### src/rtl/ucsbece154b_bp_pkg.sv
// Shared definitions for the gshare branch predictor: counter encodings,
// RISC-V control-flow opcodes and default geometry.
package ucsbece154b_bp_pkg;

  localparam int DEFAULT_NUM_BTB_ENTRIES = 32;
  localparam int DEFAULT_NUM_GHR_BITS    = 5;

  typedef enum logic [1:0] {
    PHT_SNT = 2'b00,
    PHT_WNT = 2'b01,
    PHT_WT  = 2'b10,
    PHT_ST  = 2'b11
  } pht_cnt_e;

  localparam logic [6:0] OP_BRANCH = 7'b1100011;
  localparam logic [6:0] OP_JAL    = 7'b1101111;
  localparam logic [6:0] OP_JALR   = 7'b1100111;

  // Two-bit saturating counter step toward the resolved outcome.
  function automatic logic [1:0] pht_next(input logic [1:0] cnt, input logic taken);
    logic [1:0] nxt;
    nxt = cnt;
    if (taken) begin
      if (cnt != PHT_ST) nxt = cnt + 2'd1;
    end else begin
      if (cnt != PHT_SNT) nxt = cnt - 2'd1;
    end
    return nxt;
  endfunction

endpackage

### src/rtl/ucsbece154b_btb.sv
// Direct-mapped branch target buffer: combinational lookup from the fetch PC,
// one write port from execute. Reads see the array contents before any same-edge write.
module ucsbece154b_btb
  import ucsbece154b_bp_pkg::*;
#(
  parameter int NUM_ENTRIES = DEFAULT_NUM_BTB_ENTRIES
) (
  input  logic        clk,
  input  logic        reset,
  input  logic [31:0] pc_rd,
  output logic        hit,
  output logic        jump,
  output logic [31:0] target,
  input  logic        we,
  input  logic [31:0] pc_wr,
  input  logic [31:0] target_wr,
  input  logic        jump_wr
);

  localparam int IDX_W = $clog2(NUM_ENTRIES);
  localparam int TAG_W = 30 - IDX_W;

  logic [NUM_ENTRIES-1:0] valid_q;
  logic [NUM_ENTRIES-1:0] jump_q;
  logic [TAG_W-1:0]       tag_q    [NUM_ENTRIES];
  logic [31:0]            target_q [NUM_ENTRIES];

  logic [IDX_W-1:0] idx_rd, idx_wr;
  logic [TAG_W-1:0] tag_rd, tag_wr;

  assign idx_rd = pc_rd[IDX_W+1:2];
  assign tag_rd = pc_rd[31:IDX_W+2];
  assign idx_wr = pc_wr[IDX_W+1:2];
  assign tag_wr = pc_wr[31:IDX_W+2];

  // Byte-offset bits never participate in lookup.
  logic unused_ok;
  assign unused_ok = &{1'b0, pc_rd[1:0], pc_wr[1:0]};

  assign hit    = valid_q[idx_rd] && (tag_q[idx_rd] == tag_rd);
  assign jump   = jump_q[idx_rd];
  assign target = hit ? target_q[idx_rd] : 32'd0;

  always_ff @(posedge clk) begin
    if (reset) begin
      valid_q <= '0;
    end else if (we) begin
      valid_q[idx_wr] <= 1'b1;
    end
  end

  // Payload needs no reset: it is only observed through a valid entry.
  always_ff @(posedge clk) begin
    if (!reset && we) begin
      tag_q[idx_wr]    <= tag_wr;
      target_q[idx_wr] <= target_wr;
      jump_q[idx_wr]   <= jump_wr;
    end
  end

endmodule

### src/rtl/ucsbece154b_gshare_predictor.sv
// Gshare predictor: BTB + global-history-indexed PHT with F->D->E prediction pipe.
// Optional performance counters are built only when UCSBECE154B_BP_STATS_EN is defined.
module ucsbece154b_gshare_predictor
  import ucsbece154b_bp_pkg::*;
#(
  parameter int NUM_BTB_ENTRIES = DEFAULT_NUM_BTB_ENTRIES,
  parameter int NUM_GHR_BITS    = DEFAULT_NUM_GHR_BITS
) (
  input  logic        clk,
  input  logic        reset,
  input  logic [31:0] PCF_i,
  input  logic        StallD_i,
  input  logic        FlushD_i,
  input  logic        FlushE_i,
  input  logic [31:0] PCE_i,
  input  logic [31:0] PCTargetE_i,
  input  logic        BranchE_i,
  input  logic        JumpE_i,
  input  logic        TakenE_i,
  output logic        BranchTakenF_o,
  output logic [31:0] BTBtargetF_o,
  output logic        BranchTakenE_o,
  output logic [31:0] BranchCount_o,
  output logic [31:0] MispredCount_o
);

  localparam int PHT_DEPTH = 1 << NUM_GHR_BITS;

  logic [NUM_GHR_BITS-1:0] ghr_q;
  logic [NUM_GHR_BITS-1:0] idx_f, idx_d_q, idx_e_q;
  logic [1:0]              pht_q [PHT_DEPTH];
  logic                    pred_f, pred_d_q, pred_e_q;
  logic                    hit_f, jump_f;
  logic [31:0]             target_f;
  logic                    btb_we, pht_upd;

  // A jal/jalr flagged as a branch too is treated purely as a jump.
  assign btb_we  = BranchE_i | JumpE_i;
  assign pht_upd = BranchE_i & ~JumpE_i;

  ucsbece154b_btb #(
    .NUM_ENTRIES(NUM_BTB_ENTRIES)
  ) u_btb (
    .clk      (clk),
    .reset    (reset),
    .pc_rd    (PCF_i),
    .hit      (hit_f),
    .jump     (jump_f),
    .target   (target_f),
    .we       (btb_we),
    .pc_wr    (PCE_i),
    .target_wr(PCTargetE_i),
    .jump_wr  (JumpE_i)
  );

  assign idx_f  = PCF_i[NUM_GHR_BITS+1:2] ^ ghr_q;
  assign pred_f = hit_f & (jump_f | pht_q[idx_f][1]);

  assign BranchTakenF_o = pred_f;
  assign BTBtargetF_o   = target_f;
  assign BranchTakenE_o = pred_e_q;

  // Flush wins over stall on the decode register.
  always_ff @(posedge clk) begin
    if (reset || FlushD_i) begin
      pred_d_q <= 1'b0;
      idx_d_q  <= '0;
    end else if (!StallD_i) begin
      pred_d_q <= pred_f;
      idx_d_q  <= idx_f;
    end
  end

  always_ff @(posedge clk) begin
    if (reset || FlushE_i) begin
      pred_e_q <= 1'b0;
      idx_e_q  <= '0;
    end else begin
      pred_e_q <= pred_d_q;
      idx_e_q  <= idx_d_q;
    end
  end

  // The PHT is trained at the index the prediction was made with, not a recomputed one.
  always_ff @(posedge clk) begin
    if (reset) begin
      for (int i = 0; i < PHT_DEPTH; i++) begin
        pht_q[i] <= PHT_WNT;
      end
    end else if (pht_upd) begin
      pht_q[idx_e_q] <= pht_next(pht_q[idx_e_q], TakenE_i);
    end
  end

  always_ff @(posedge clk) begin
    if (reset) begin
      ghr_q <= '0;
    end else if (pht_upd) begin
      ghr_q <= {ghr_q[NUM_GHR_BITS-2:0], TakenE_i};
    end
  end

`ifdef UCSBECE154B_BP_STATS_EN
  logic [31:0] branch_cnt_q, mispred_cnt_q;

  always_ff @(posedge clk) begin
    if (reset) begin
      branch_cnt_q  <= '0;
      mispred_cnt_q <= '0;
    end else if (BranchE_i) begin
      branch_cnt_q <= branch_cnt_q + 32'd1;
      if (pred_e_q != TakenE_i) begin
        mispred_cnt_q <= mispred_cnt_q + 32'd1;
      end
    end
  end

  assign BranchCount_o  = branch_cnt_q;
  assign MispredCount_o = mispred_cnt_q;
`else
  assign BranchCount_o  = 32'd0;
  assign MispredCount_o = 32'd0;
`endif

endmodule

### config.mk
export PLATFORM = asap7
export DESIGN_NAME = ucsbece154b_gshare_predictor
export DESIGN_NICKNAME = d
export VERILOG_FILES = /design/src/rtl/ucsbece154b_bp_pkg.sv /design/src/rtl/ucsbece154b_btb.sv /design/src/rtl/ucsbece154b_gshare_predictor.sv
export SDC_FILE = /design/constraint.sdc
export NUM_CORES = 2
export LEC_CHECK = 0
export ABC_AREA = 0
export BUFFER_PORTS_ARGS = -buffer_cell BUFx2_ASAP7_75t_R
export CORE_MARGIN = 1
export CORE_UTILIZATION = 55
export CORNER = TC
export CTS_BUF_LIST = BUFx8_ASAP7_75t_R
export CTS_CLUSTER_SIZE = 25
export DETAILED_ROUTE_END_ITERATION = 8
export GPL_TIMING_DRIVEN = 0
export PLACE_DENSITY = 0.76
export SLEW_MARGIN = 20
export SYNTH_ARGS = -nofsm -noshare
export SYNTH_HDL_FRONTEND = slang
export SYNTH_HIERARCHICAL = 1
export SYNTH_MINIMUM_KEEP_SIZE = 0
export SYNTH_SLANG_ARGS = --single-unit
### constraint.sdc
# times in ps, capacitances in fF
create_clock -name clk -period 510 [get_ports clk]
set_input_delay 76.5 -clock clk [delete_from_list [all_inputs] [get_ports clk]]
set_output_delay 76.5 -clock clk [all_outputs]
set_load 5 [all_outputs]
### asap7_excerpts/config.mk
# From asap7/config.mk (excerpt)
# The design's config.mk overrides what is set with ?=.
export DONT_USE_CELLS          = *x1p*_ASAP7* *xp*_ASAP7*
export DONT_USE_CELLS          += SDF* ICG*
export IO_PLACER_H             ?= M4
export IO_PLACER_V             ?= M5
export PLACE_DENSITY ?= 0.60
export MIN_ROUTING_LAYER       ?= M2
export MIN_CLK_ROUTING_LAYER   ?= M4
export MAX_ROUTING_LAYER       ?= M7
### asap7_excerpts/tech.lef
# From asap7/lef/asap7_tech_1x_201209.lef (excerpt)
LAYER M1
  TYPE ROUTING ;
  DIRECTION VERTICAL ;
  PITCH 0.036 ;
  WIDTH 0.018 ;
END M1
LAYER M2
  TYPE ROUTING ;
  DIRECTION HORIZONTAL ;
  WIDTH 0.018 ;
  PITCH 0.045 0.036 ;
END M2
LAYER M3
  TYPE ROUTING ;
  DIRECTION VERTICAL ;
  PITCH 0.036 ;
  WIDTH 0.018 ;
END M3
LAYER M4
  TYPE ROUTING ;
  DIRECTION HORIZONTAL ;
  PITCH 0.048 ;
  WIDTH 0.024 ;
END M4
LAYER M5
  TYPE ROUTING ;
  DIRECTION VERTICAL ;
  PITCH 0.048 ;
  WIDTH 0.024 ;
END M5
LAYER M6
  TYPE ROUTING ;
  DIRECTION HORIZONTAL ;
  PITCH 0.064 ;
  WIDTH 0.032 ;
END M6
LAYER M7
  TYPE ROUTING ;
  DIRECTION VERTICAL ;
  PITCH 0.064 ;
  WIDTH 0.032 ;
  TYPE ROUTING ;
  DIRECTION VERTICAL ;
END M7
# From asap7/lef/asap7sc7p5t_28_R_1x_220121a.lef (excerpt)
SITE asap7sc7p5t
  CLASS CORE ;
  SIZE 0.054 BY 0.270 ;
END asap7sc7p5t
### asap7_excerpts/setRC.tcl
# From asap7/setRC.tcl (excerpt)
# kohm/um and fF/um, for estimates until the routed wires are extracted.
set_layer_rc -layer M2 -resistance 4.62311E-02 -capacitance 1.84542E-01
set_layer_rc -layer M3 -resistance 3.63251E-02 -capacitance 1.53955E-01
set_layer_rc -layer M4 -resistance 2.03083E-02 -capacitance 1.89434E-01
set_layer_rc -layer M5 -resistance 1.93005E-02 -capacitance 1.71593E-01
set_layer_rc -layer M6 -resistance 1.18619E-02 -capacitance 1.76146E-01
set_layer_rc -layer M7 -resistance 1.25311E-02 -capacitance 1.47030E-01
set_wire_rc -signal -resistance 3.23151E-02 -capacitance 1.73323E-01
set_wire_rc -clock -resistance 5.13971E-02 -capacitance 1.44549E-01
### asap7_excerpts/cells.lib
/* An excerpt, not the whole library; the values are those that the flow read. It holds, for a
   selection of cell families, the type with the most total area after synthesis. Some cells of the
   worst setup path after layout are included. Delay tables are given for some arcs of that path.
   Further tables are examples, with their first few index points only. All files have the units and
   conditions of the first. Other cells, attributes and tables are omitted. */
/* asap7/lib/NLDM/asap7sc7p5t_AO_RVT_TT_nldm_211120.lib.gz */
library (asap7sc7p5t_AO_RVT_TT_nldm_211120) {
  delay_model : table_lookup;
  capacitive_load_unit (1,ff);
  leakage_power_unit : "1pW";
  time_unit : "1ps";
  voltage_unit : "1V";
  nom_temperature : 25;
  nom_voltage : 0.7;
  operating_conditions (PVT_0P7V_25C) {
    process : 1;
    temperature : 25;
    voltage : 0.7;
  }
  power_lut_template (power_template_7x7_x1) {
    variable_1 : input_transition_time;
    variable_2 : total_output_net_capacitance;
  }
  cell (AO21x1_ASAP7_75t_R) {
    area : 0.08748;
    leakage_power () {
      value : 121.333;
    }
    pin (Y) {
      direction : output;
      function : "(A1 * A2) + (B)";
      internal_power () {
        related_pin : "B";
        when : "(!A1 * !A2)";
        rise_power (power_template_7x7_x1) {
          index_1 ("5, 10, 20");
          index_2 ("0.72, 1.44");
          values ( \
            "0.101072, 0.105126", \
            "0.096912, 0.100737", \
            "0.092836, 0.0960597" \
          );
        }
      }
    }
    pin (A1) {
      direction : input;
      capacitance : 0.556025;
      rise_capacitance : 0.556025;
      fall_capacitance : 0.547479;
    }
    pin (A2) {
      direction : input;
      capacitance : 0.57002;
      rise_capacitance : 0.57002;
      fall_capacitance : 0.56961;
    }
    pin (B) {
      direction : input;
      capacitance : 0.570737;
      rise_capacitance : 0.56451;
      fall_capacitance : 0.570737;
    }
  }
}
/* asap7/lib/NLDM/asap7sc7p5t_INVBUF_RVT_TT_nldm_220122.lib.gz */
library (asap7sc7p5t_INVBUF_RVT_TT_nldm_211120) {
  lu_table_template (delay_template_7x7_x1) {
    variable_1 : input_net_transition;
    variable_2 : total_output_net_capacitance;
  }
  cell (BUFx3_ASAP7_75t_R) {
    area : 0.08748;
    pin (Y) {
      direction : output;
      function : "A";
      timing () {
        related_pin : "A";
        timing_sense : positive_unate;
        timing_type : combinational;
        cell_rise (delay_template_7x7_x1) {
          index_1 ("5, 10, 20, 40, 80, 160, 320");
          index_2 ("1.44, 2.88, 5.76, 11.52, 23.04, 46.08, 92.16");
          values ( \
            "15.3359, 17.743, 21.9643, 29.8402, 45.2127, 75.7325, 136.685", \
            "17.108, 19.5031, 23.7218, 31.6066, 46.9681, 77.5072, 138.462", \
            "20.3993, 22.7706, 26.961, 34.7612, 50.1283, 80.6707, 141.619", \
            "25.6271, 28.069, 32.3295, 40.228, 55.5787, 85.9752, 146.954", \
            "32.6833, 35.2581, 39.5581, 47.4627, 62.842, 93.3083, 154.336", \
            "41.9449, 44.8229, 49.3642, 57.2867, 72.6131, 103.187, 164.469", \
            "53.6869, 56.99, 62.0785, 70.2437, 85.4655, 115.86, 176.886" \
          );
        }
      }
    }
    pin (A) {
      direction : input;
      capacitance : 0.62959;
      rise_capacitance : 0.62959;
      fall_capacitance : 0.629566;
    }
  }
}
/* asap7/lib/NLDM/asap7sc7p5t_OA_RVT_TT_nldm_211120.lib.gz */
library (asap7sc7p5t_OA_RVT_TT_nldm_211120) {
  cell (OA211x2_ASAP7_75t_R) {
    area : 0.11664;
    leakage_power () {
      value : 158.446;
    }
    pin (Y) {
      direction : output;
      function : "(A1 * B * C) + (A2 * B * C)";
    }
    pin (A1) {
      direction : input;
      capacitance : 0.488092;
      rise_capacitance : 0.483123;
      fall_capacitance : 0.488092;
    }
    pin (A2) {
      direction : input;
      capacitance : 0.516908;
      rise_capacitance : 0.516651;
      fall_capacitance : 0.516908;
    }
    pin (B) {
      direction : input;
      capacitance : 0.393812;
      rise_capacitance : 0.393812;
      fall_capacitance : 0.387549;
    }
    pin (C) {
      direction : input;
      capacitance : 0.404454;
      rise_capacitance : 0.404454;
      fall_capacitance : 0.395856;
    }
  }
}
/* asap7/lib/NLDM/asap7sc7p5t_SEQ_RVT_TT_nldm_220123.lib */
library (asap7sc7p5t_SEQ_RVT_TT_nldm_220123) {
  power_lut_template (passive_power_template_7x1) {
    variable_1 : input_transition_time;
  }
  cell (DFFHQNx1_ASAP7_75t_R) {
    area : 0.2916;
    leakage_power () {
      value : 229.737;
    }
    pin (QN) {
      direction : output;
      function : "IQN";
    }
    pin (CLK) {
      direction : input;
      capacitance : 0.474736;
      rise_capacitance : 0.474467;
      fall_capacitance : 0.474736;
      internal_power () {
        when : "(!D * !QN)";
        fall_power (passive_power_template_7x1) {
          index_1 ("5, 10");
          values ( \
            "0.573837, 0.570405" \
          );
        }
      }
    }
    pin (D) {
      direction : input;
      capacitance : 0.558822;
      rise_capacitance : 0.558822;
      fall_capacitance : 0.555706;
    }
    ff (IQN,IQNN) {
      clocked_on : "CLK";
      next_state : "!D";
    }
  }
}
/* asap7/lib/NLDM/asap7sc7p5t_SIMPLE_RVT_TT_nldm_211120.lib.gz */
library (asap7sc7p5t_SIMPLE_RVT_TT_nldm_211120) {
  lu_table_template (delay_template_7x7_x1) {
    variable_1 : input_net_transition;
    variable_2 : total_output_net_capacitance;
  }
  cell (AND4x2_ASAP7_75t_R) {
    area : 0.11664;
    pin (Y) {
      direction : output;
      function : "(A * B * C * D)";
      timing () {
        related_pin : "A";
        timing_sense : positive_unate;
        timing_type : combinational;
        cell_rise (delay_template_7x7_x1) {
          index_1 ("5, 10, 20, 40, 80, 160, 320");
          index_2 ("1.44, 2.88, 5.76, 11.52, 23.04, 46.08, 92.16");
          values ( \
            "32.781, 37.4793, 45.1791, 58.1731, 81.8767, 127.812, 219.11", \
            "33.7858, 38.5448, 46.2172, 59.23, 82.975, 128.907, 220.199", \
            "36.3414, 41.0881, 48.7521, 61.7787, 85.5139, 131.456, 222.754", \
            "42.2259, 46.9299, 54.574, 67.6223, 91.3509, 137.3, 228.606", \
            "51.1728, 55.9796, 63.7898, 76.9806, 100.775, 146.751, 238.056", \
            "64.2386, 69.2081, 76.9927, 90.1852, 114.16, 160.396, 251.738", \
            "82.1692, 87.5364, 95.6727, 108.818, 132.772, 179.23, 271.212" \
          );
        }
      }
    }
    pin (A) {
      direction : input;
      capacitance : 0.594102;
      rise_capacitance : 0.593134;
      fall_capacitance : 0.594102;
    }
    pin (B) {
      direction : input;
      capacitance : 0.551155;
      rise_capacitance : 0.551155;
      fall_capacitance : 0.540222;
    }
    pin (C) {
      direction : input;
      capacitance : 0.548683;
      rise_capacitance : 0.548683;
      fall_capacitance : 0.536434;
    }
    pin (D) {
      direction : input;
      capacitance : 0.565816;
      rise_capacitance : 0.565816;
      fall_capacitance : 0.553128;
    }
  }
  cell (NAND2x1_ASAP7_75t_R) {
    area : 0.08748;
    leakage_power () {
      value : 91.2355;
    }
    pin (Y) {
      direction : output;
      function : "(!A) + (!B)";
    }
    pin (A) {
      direction : input;
      capacitance : 0.990183;
      rise_capacitance : 0.990183;
      fall_capacitance : 0.953971;
    }
    pin (B) {
      direction : input;
      capacitance : 0.990331;
      rise_capacitance : 0.988843;
      fall_capacitance : 0.990331;
    }
  }
  cell (NOR2x1_ASAP7_75t_R) {
    area : 0.08748;
    leakage_power () {
      value : 82.0628;
    }
    pin (Y) {
      direction : output;
      function : "(!A * !B)";
    }
    pin (A) {
      direction : input;
      capacitance : 1.00136;
      rise_capacitance : 0.963743;
      fall_capacitance : 1.00136;
    }
    pin (B) {
      direction : input;
      capacitance : 1.01718;
      rise_capacitance : 1.01718;
      fall_capacitance : 1.01471;
    }
  }
}
## Use of the excerpt's cells after synthesis

Instances and area:

| cell | number | area of all instances (um^2) |
|---|---|---|
| DFFHQNx1 | 1969 | 574.160 |
| AO21x1 | 2022 | 176.885 |
| NOR2x1 | 1725 | 150.903 |
| NAND2x1 | 1111 | 97.190 |
| OA211x2 | 719 | 83.864 |
| BUFx3 | 36 | 3.149 |
| AND4x2 | 2 | 0.233 |
| types not in the excerpt (34) | 3204 | 246.766 |
| all cells | 10788 | 1333.151 |

## Slew, load and delay along the final worst setup path

With extracted wires. A load is pins plus wire; the timer also models wire resistance, so a delay can differ from the table's value at that load.

| launch | value |
|---|---|
| kind | input -> output |
| arrival at the input port | 76.5 ps |

Arcs:

| cell | timing arc | transitions | wire delay to the input (ps) | slew at the input (ps) | fanout | output load (fF) | cell delay (ps) | arrival at the output (ps) |
|---|---|---|---|---|---|---|---|---|
| BUFx3 | A to Y | rise to rise | 0.1 | 0.2 | 3 | 9.10 | 22.4 | 99.0 |
| BUFx12f | A to Y | rise to rise | 5.3 | 37.0 | 7 | 16.71 | 26.8 | 131.0 |
| INVx3 | A to Y | rise to fall | 7.0 | 29.5 | 5 | 5.46 | 16.5 | 154.5 |
| BUFx3 | A to Y | fall to fall | 0.3 | 20.0 | 10 | 12.29 | 33.2 | 187.9 |
| AND2x2 | A to Y | fall to fall | 3.6 | 36.8 | 8 | 9.16 | 43.5 | 234.9 |
| AO222x2 | C2 to Y | fall to fall | 2.7 | 41.9 | 1 | 0.98 | 50.2 | 287.8 |
| OR4x1 | C to Y | fall to fall | 0.1 | 13.9 | 1 | 0.60 | 37.2 | 325.1 |
| AND4x1 | C to Y | fall to fall | 0.0 | 13.9 | 1 | 3.90 | 28.9 | 354.0 |
| XNOR2x2 | B to Y | fall to rise | 1.7 | 31.9 | 1 | 0.63 | 33.8 | 389.5 |
| AND4x2 | B to Y | rise to rise | 0.0 | 9.8 | 1 | 4.40 | 43.6 | 433.2 |
| AND4x2 | A to Y | rise to rise | 1.4 | 31.7 | 1 | 1.34 | 39.4 | 474.0 |
| BUFx6f | A to Y | rise to rise | 0.1 | 16.1 | 8 | 16.96 | 22.9 | 497.0 |
| BUFx6f | A to Y | rise to rise | 11.9 | 48.3 | 10 | 8.47 | 29.7 | 538.6 |
| AND4x2 | B to Y | rise to rise | 0.2 | 19.3 | 1 | 3.09 | 42.4 | 581.2 |
| BUFx3 | A to Y | rise to rise | 1.1 | 25.1 | 1 | 5.51 | 27.6 | 609.9 |

| at the end point | value |
|---|---|
| arrival | 610.7 ps |
| required time | 433.5 ps |
| slack | -177.2 ps |

==> flow_metrics.tcl <==
set metrics [dict create \
    ff2ff_path_depth 14 \
    setup_viol 34 \
    syn_avg_cell_area_um2 0.124 \
    grt_pass1_wl_um 63900 \
    path_max_fanout 10 \
    period_needed_ps 687 \
    io_buffers 131 \
    fill_cells 12400 \
    leakage_nw 1200 \
    tightestPinTransition_ps 168 \
    max_freq_mhz 1460 \
    cp.required_ps 434 \
    status "finished, violations left" \
    synth_seq_cells 1969 \
    r2r_setup_slack_ps 5 \
    grt_max_degree 17 \
    cts_buffers 224 \
    drt-total-wl_um 48100 \
    die_area_um2 2620 \
    wl_per_cell_um 4.03 \
    row_count 182 \
    hold_class "in -> reg" \
    whs_ps 12.2 \
    hold_violations 0 \
    root_buffer "BUFx8" \
    path_class "in -> out" \
    timing.final.crit_share_pct 135 \
    hold_start "PCTargetE_i[27]" \
    final_nets 11400 \
    cpLargestDelayFamily "simple AND/OR/NAND/NOR gates" \
    place.gp.congestion 0.703 \
    ir_drop_uv 3550 \
    cts_tree "built" \
    pre_cts_ws_ps -245 \
    skew_ps 10.3 \
    synthDistinctLibCells 41 \
    wl_m4_um 9080 \
    regToRegStartpoint "u_btb/tag_q[27][13]" \
    critPathBufInv 7 \
    slowest_stage "AO222x2" \
    initial_utilization_pct 55.1 \
    max-clock-path-buffers 3 \
    clock-sinks 1969 \
    hold_end "u_btb/target_q[28][27]" \
    place_inst 11400 \
    ant_nets 0 \
    final_common_cell "AO21x1" \
    multi_input_area_um2 643 \
    synth_warnings 33 \
    n_antenna_cell 0 \
    path_cells "BUFx3 -> BUFx12f -> INVx3 -> BUFx3 -> AND2x2 -> AO222x2 -> OR4x1 -> AND4x1 -> XNOR2x2 -> AND4x2 -> AND4x2 -> BUFx6f -> BUFx6f -> AND4x2 -> BUFx3" \
    reg2reg_to "pred_d_q" \
    netlist_area_um2 1330 \
    violations "negative setup slack" \
    cts_max_level 4 \
    place.detailed.hpwl_um 34800 \
    relSlewSlack_pct 47.5 \
    wl_m3_um 22000 \
    grt_pass1_vias 90400 \
    slew_violations 0 \
    ioPinCount 202 \
    rsz0062_at_grt "true" \
    cp-start-kind "input port" \
    grt_usage_pct 21.1 \
    register_area_um2 574 \
    core_region_area_um2 2420 \
    clk_latency_ps 123 \
    setup-tns-final_ps -5660 \
    vias 109000 \
    die_h_um 51.2 \
    die_w_um 51.2 \
    synthCells 10800 \
    fin_ws_ps -177 \
    end_kind "output port" \
    drive_above_1_share_pct 25.2 \
    seq_area_frac_synth_pct 43.1 \
    drc 0 \
    cap_violations 0 \
    viasPerCell 9.15 \
    hold_depth 3 \
    drt-m2-wl_um 13200 \
    power_w 0.0141 \
    crit_arrival_ps 611 \
    instances_no_fill 11900 \
    power_density_nw_per_um2 9790 \
    area_growth_syn_to_layout_pct 7.75 \
    overflow 0 \
    first_iter_violations 2958 \
    clk_pin_slew_ps 16 \
    most-common-layout-cells "AO21x1, DFFHQNx1, NOR2x1" \
    first_pass_iters 6 \
    crit_path_max_incr_delay_ps 50 \
]
-- registers in the layout (all words and copies together), names as in the netlist --
signal          flops
BranchTakenE_o      1
ghr_q               5
idx_d_q             5
idx_e_q             5
pht_q              64
pred_d_q            1
u_btb/jump_q       32
u_btb/tag_q       800
u_btb/target_q   1024
u_btb/valid_q      32
-- tightest hold or removal path: stages --
cell and delay (ps):
BUFx2 24, AND2x2 26, AO21x1 18
-- stage by stage --
stage | util (%) | area (um^2)
2_1_floorplan | - | 1340
3_3_place_gp | 56.4 | 1360
3_5_place_dp | 56.4 | 1360
4_1_cts | 59.4 | 1440
5_1_grt | 59.4 | 1440
6_report | 59.4 | 1440
-- cell usage after synthesis, drive strengths merged --
library cell  number  area [um^2]
BUF             1058         80.2
OA21             123         12.6
AND3             204         17.8
AO33              77         11.2
OR3              406         35.5
AND4              60         6.15
TIELO              1       0.0437
AO31               1        0.233
OR5                4        0.467
NAND3             10         1.60
DFFHQN          1969          574
NOR3               1        0.160
AND2             266         23.3
OAI21             43         5.02
AO22              13         1.71
OR4               32         3.27
OA221              1        0.233
AO32              19         2.22
AO21            2022          177
AOI221             5         1.02
AO221              7         1.02
OA33               1        0.146
AOI211             2        0.350
NAND2           1111         97.2
MAJ                2        0.262
OR2               22         1.92
NOR2            1725          151
AO222              3        0.525
INV              839         36.7
OA211            719         83.9
AOI21              3        0.350
XOR2               9         1.46
XNOR2             21         3.37
AOI22              9         1.31
-- repair_timing --
item	CTS	global route
cloned	6	0
pin swaps	19	21
hold endpoints to repair	86	0
hold buffers	52	0
gates resized for setup	254	26
setup endpoints to repair	34	33
setup buffers	28	6
-- cell families after synthesis --
family / count (synthesis) / share of synthesized area (%)
xor+xnor: 30 / 0.362
other cells: 1 / 0.00328
flops: 1969 / 43.1
simple gates: 3841 / 25.4
fa+ha+maj: 2 / 0.0197
buf+inv: 1897 / 8.77
compound gates: 3048 / 22.4
-- cell type report --
type | count | share of cell area [%]
Clock buffer | 299 | 3.64
Multi-Input combinational cell | 6922 | 44.8
Timing Repair Buffer | 222 | 1.34
Clock inverter | 101 | 0.332
Inverter | 839 | 2.56
Tap cell | 456 | 0.926
Tie cell | 64 | 0.195
Buffer | 1057 | 6.25
Sequential cell | 1969 | 40.0
-- report_power, final --
| group | total (W) | switching [W] | internal [W] |
|---|---|---|---|
| Combinational | 0.00327 | 0.00143 | 0.00184 |
| Sequential | 0.00712 | 0.000810 | 0.00631 |
| Clock | 0.00368 | 0.00167 | 0.00201 |
| Total | 0.0141 | 0.00391 | 0.0102 |
-- routing by layer --
layer	GRT usage, %	share of wire (%)	up-vias
M1	-	-	36500
M2	43.7	28	58200
M3	41.6	46	12500
M4	8.90	19	1861
M5	9.89	7.6	124
M6	0	0.26	12
M7	0.109	0.071	-
-- worst max path at each step --
stage	start	endpoint	slack, ps	cells after the start
floorplan	PCF_i[3]	BranchTakenF_o	-0.9	13
global placement	PCF_i[2]	BranchTakenF_o	-246	15
detailed placement	PCF_i[3]	BranchTakenF_o	-245	15
CTS	u_btb/tag_q[27][13]	BTBtargetF_o[30]	-157	12
global route	u_btb/tag_q[27][13]	BTBtargetF_o[12]	-172	12
finish	PCF_i[2]	BTBtargetF_o[12]	-177	15
No activity file was read; power rests on OpenSTA's default activity.
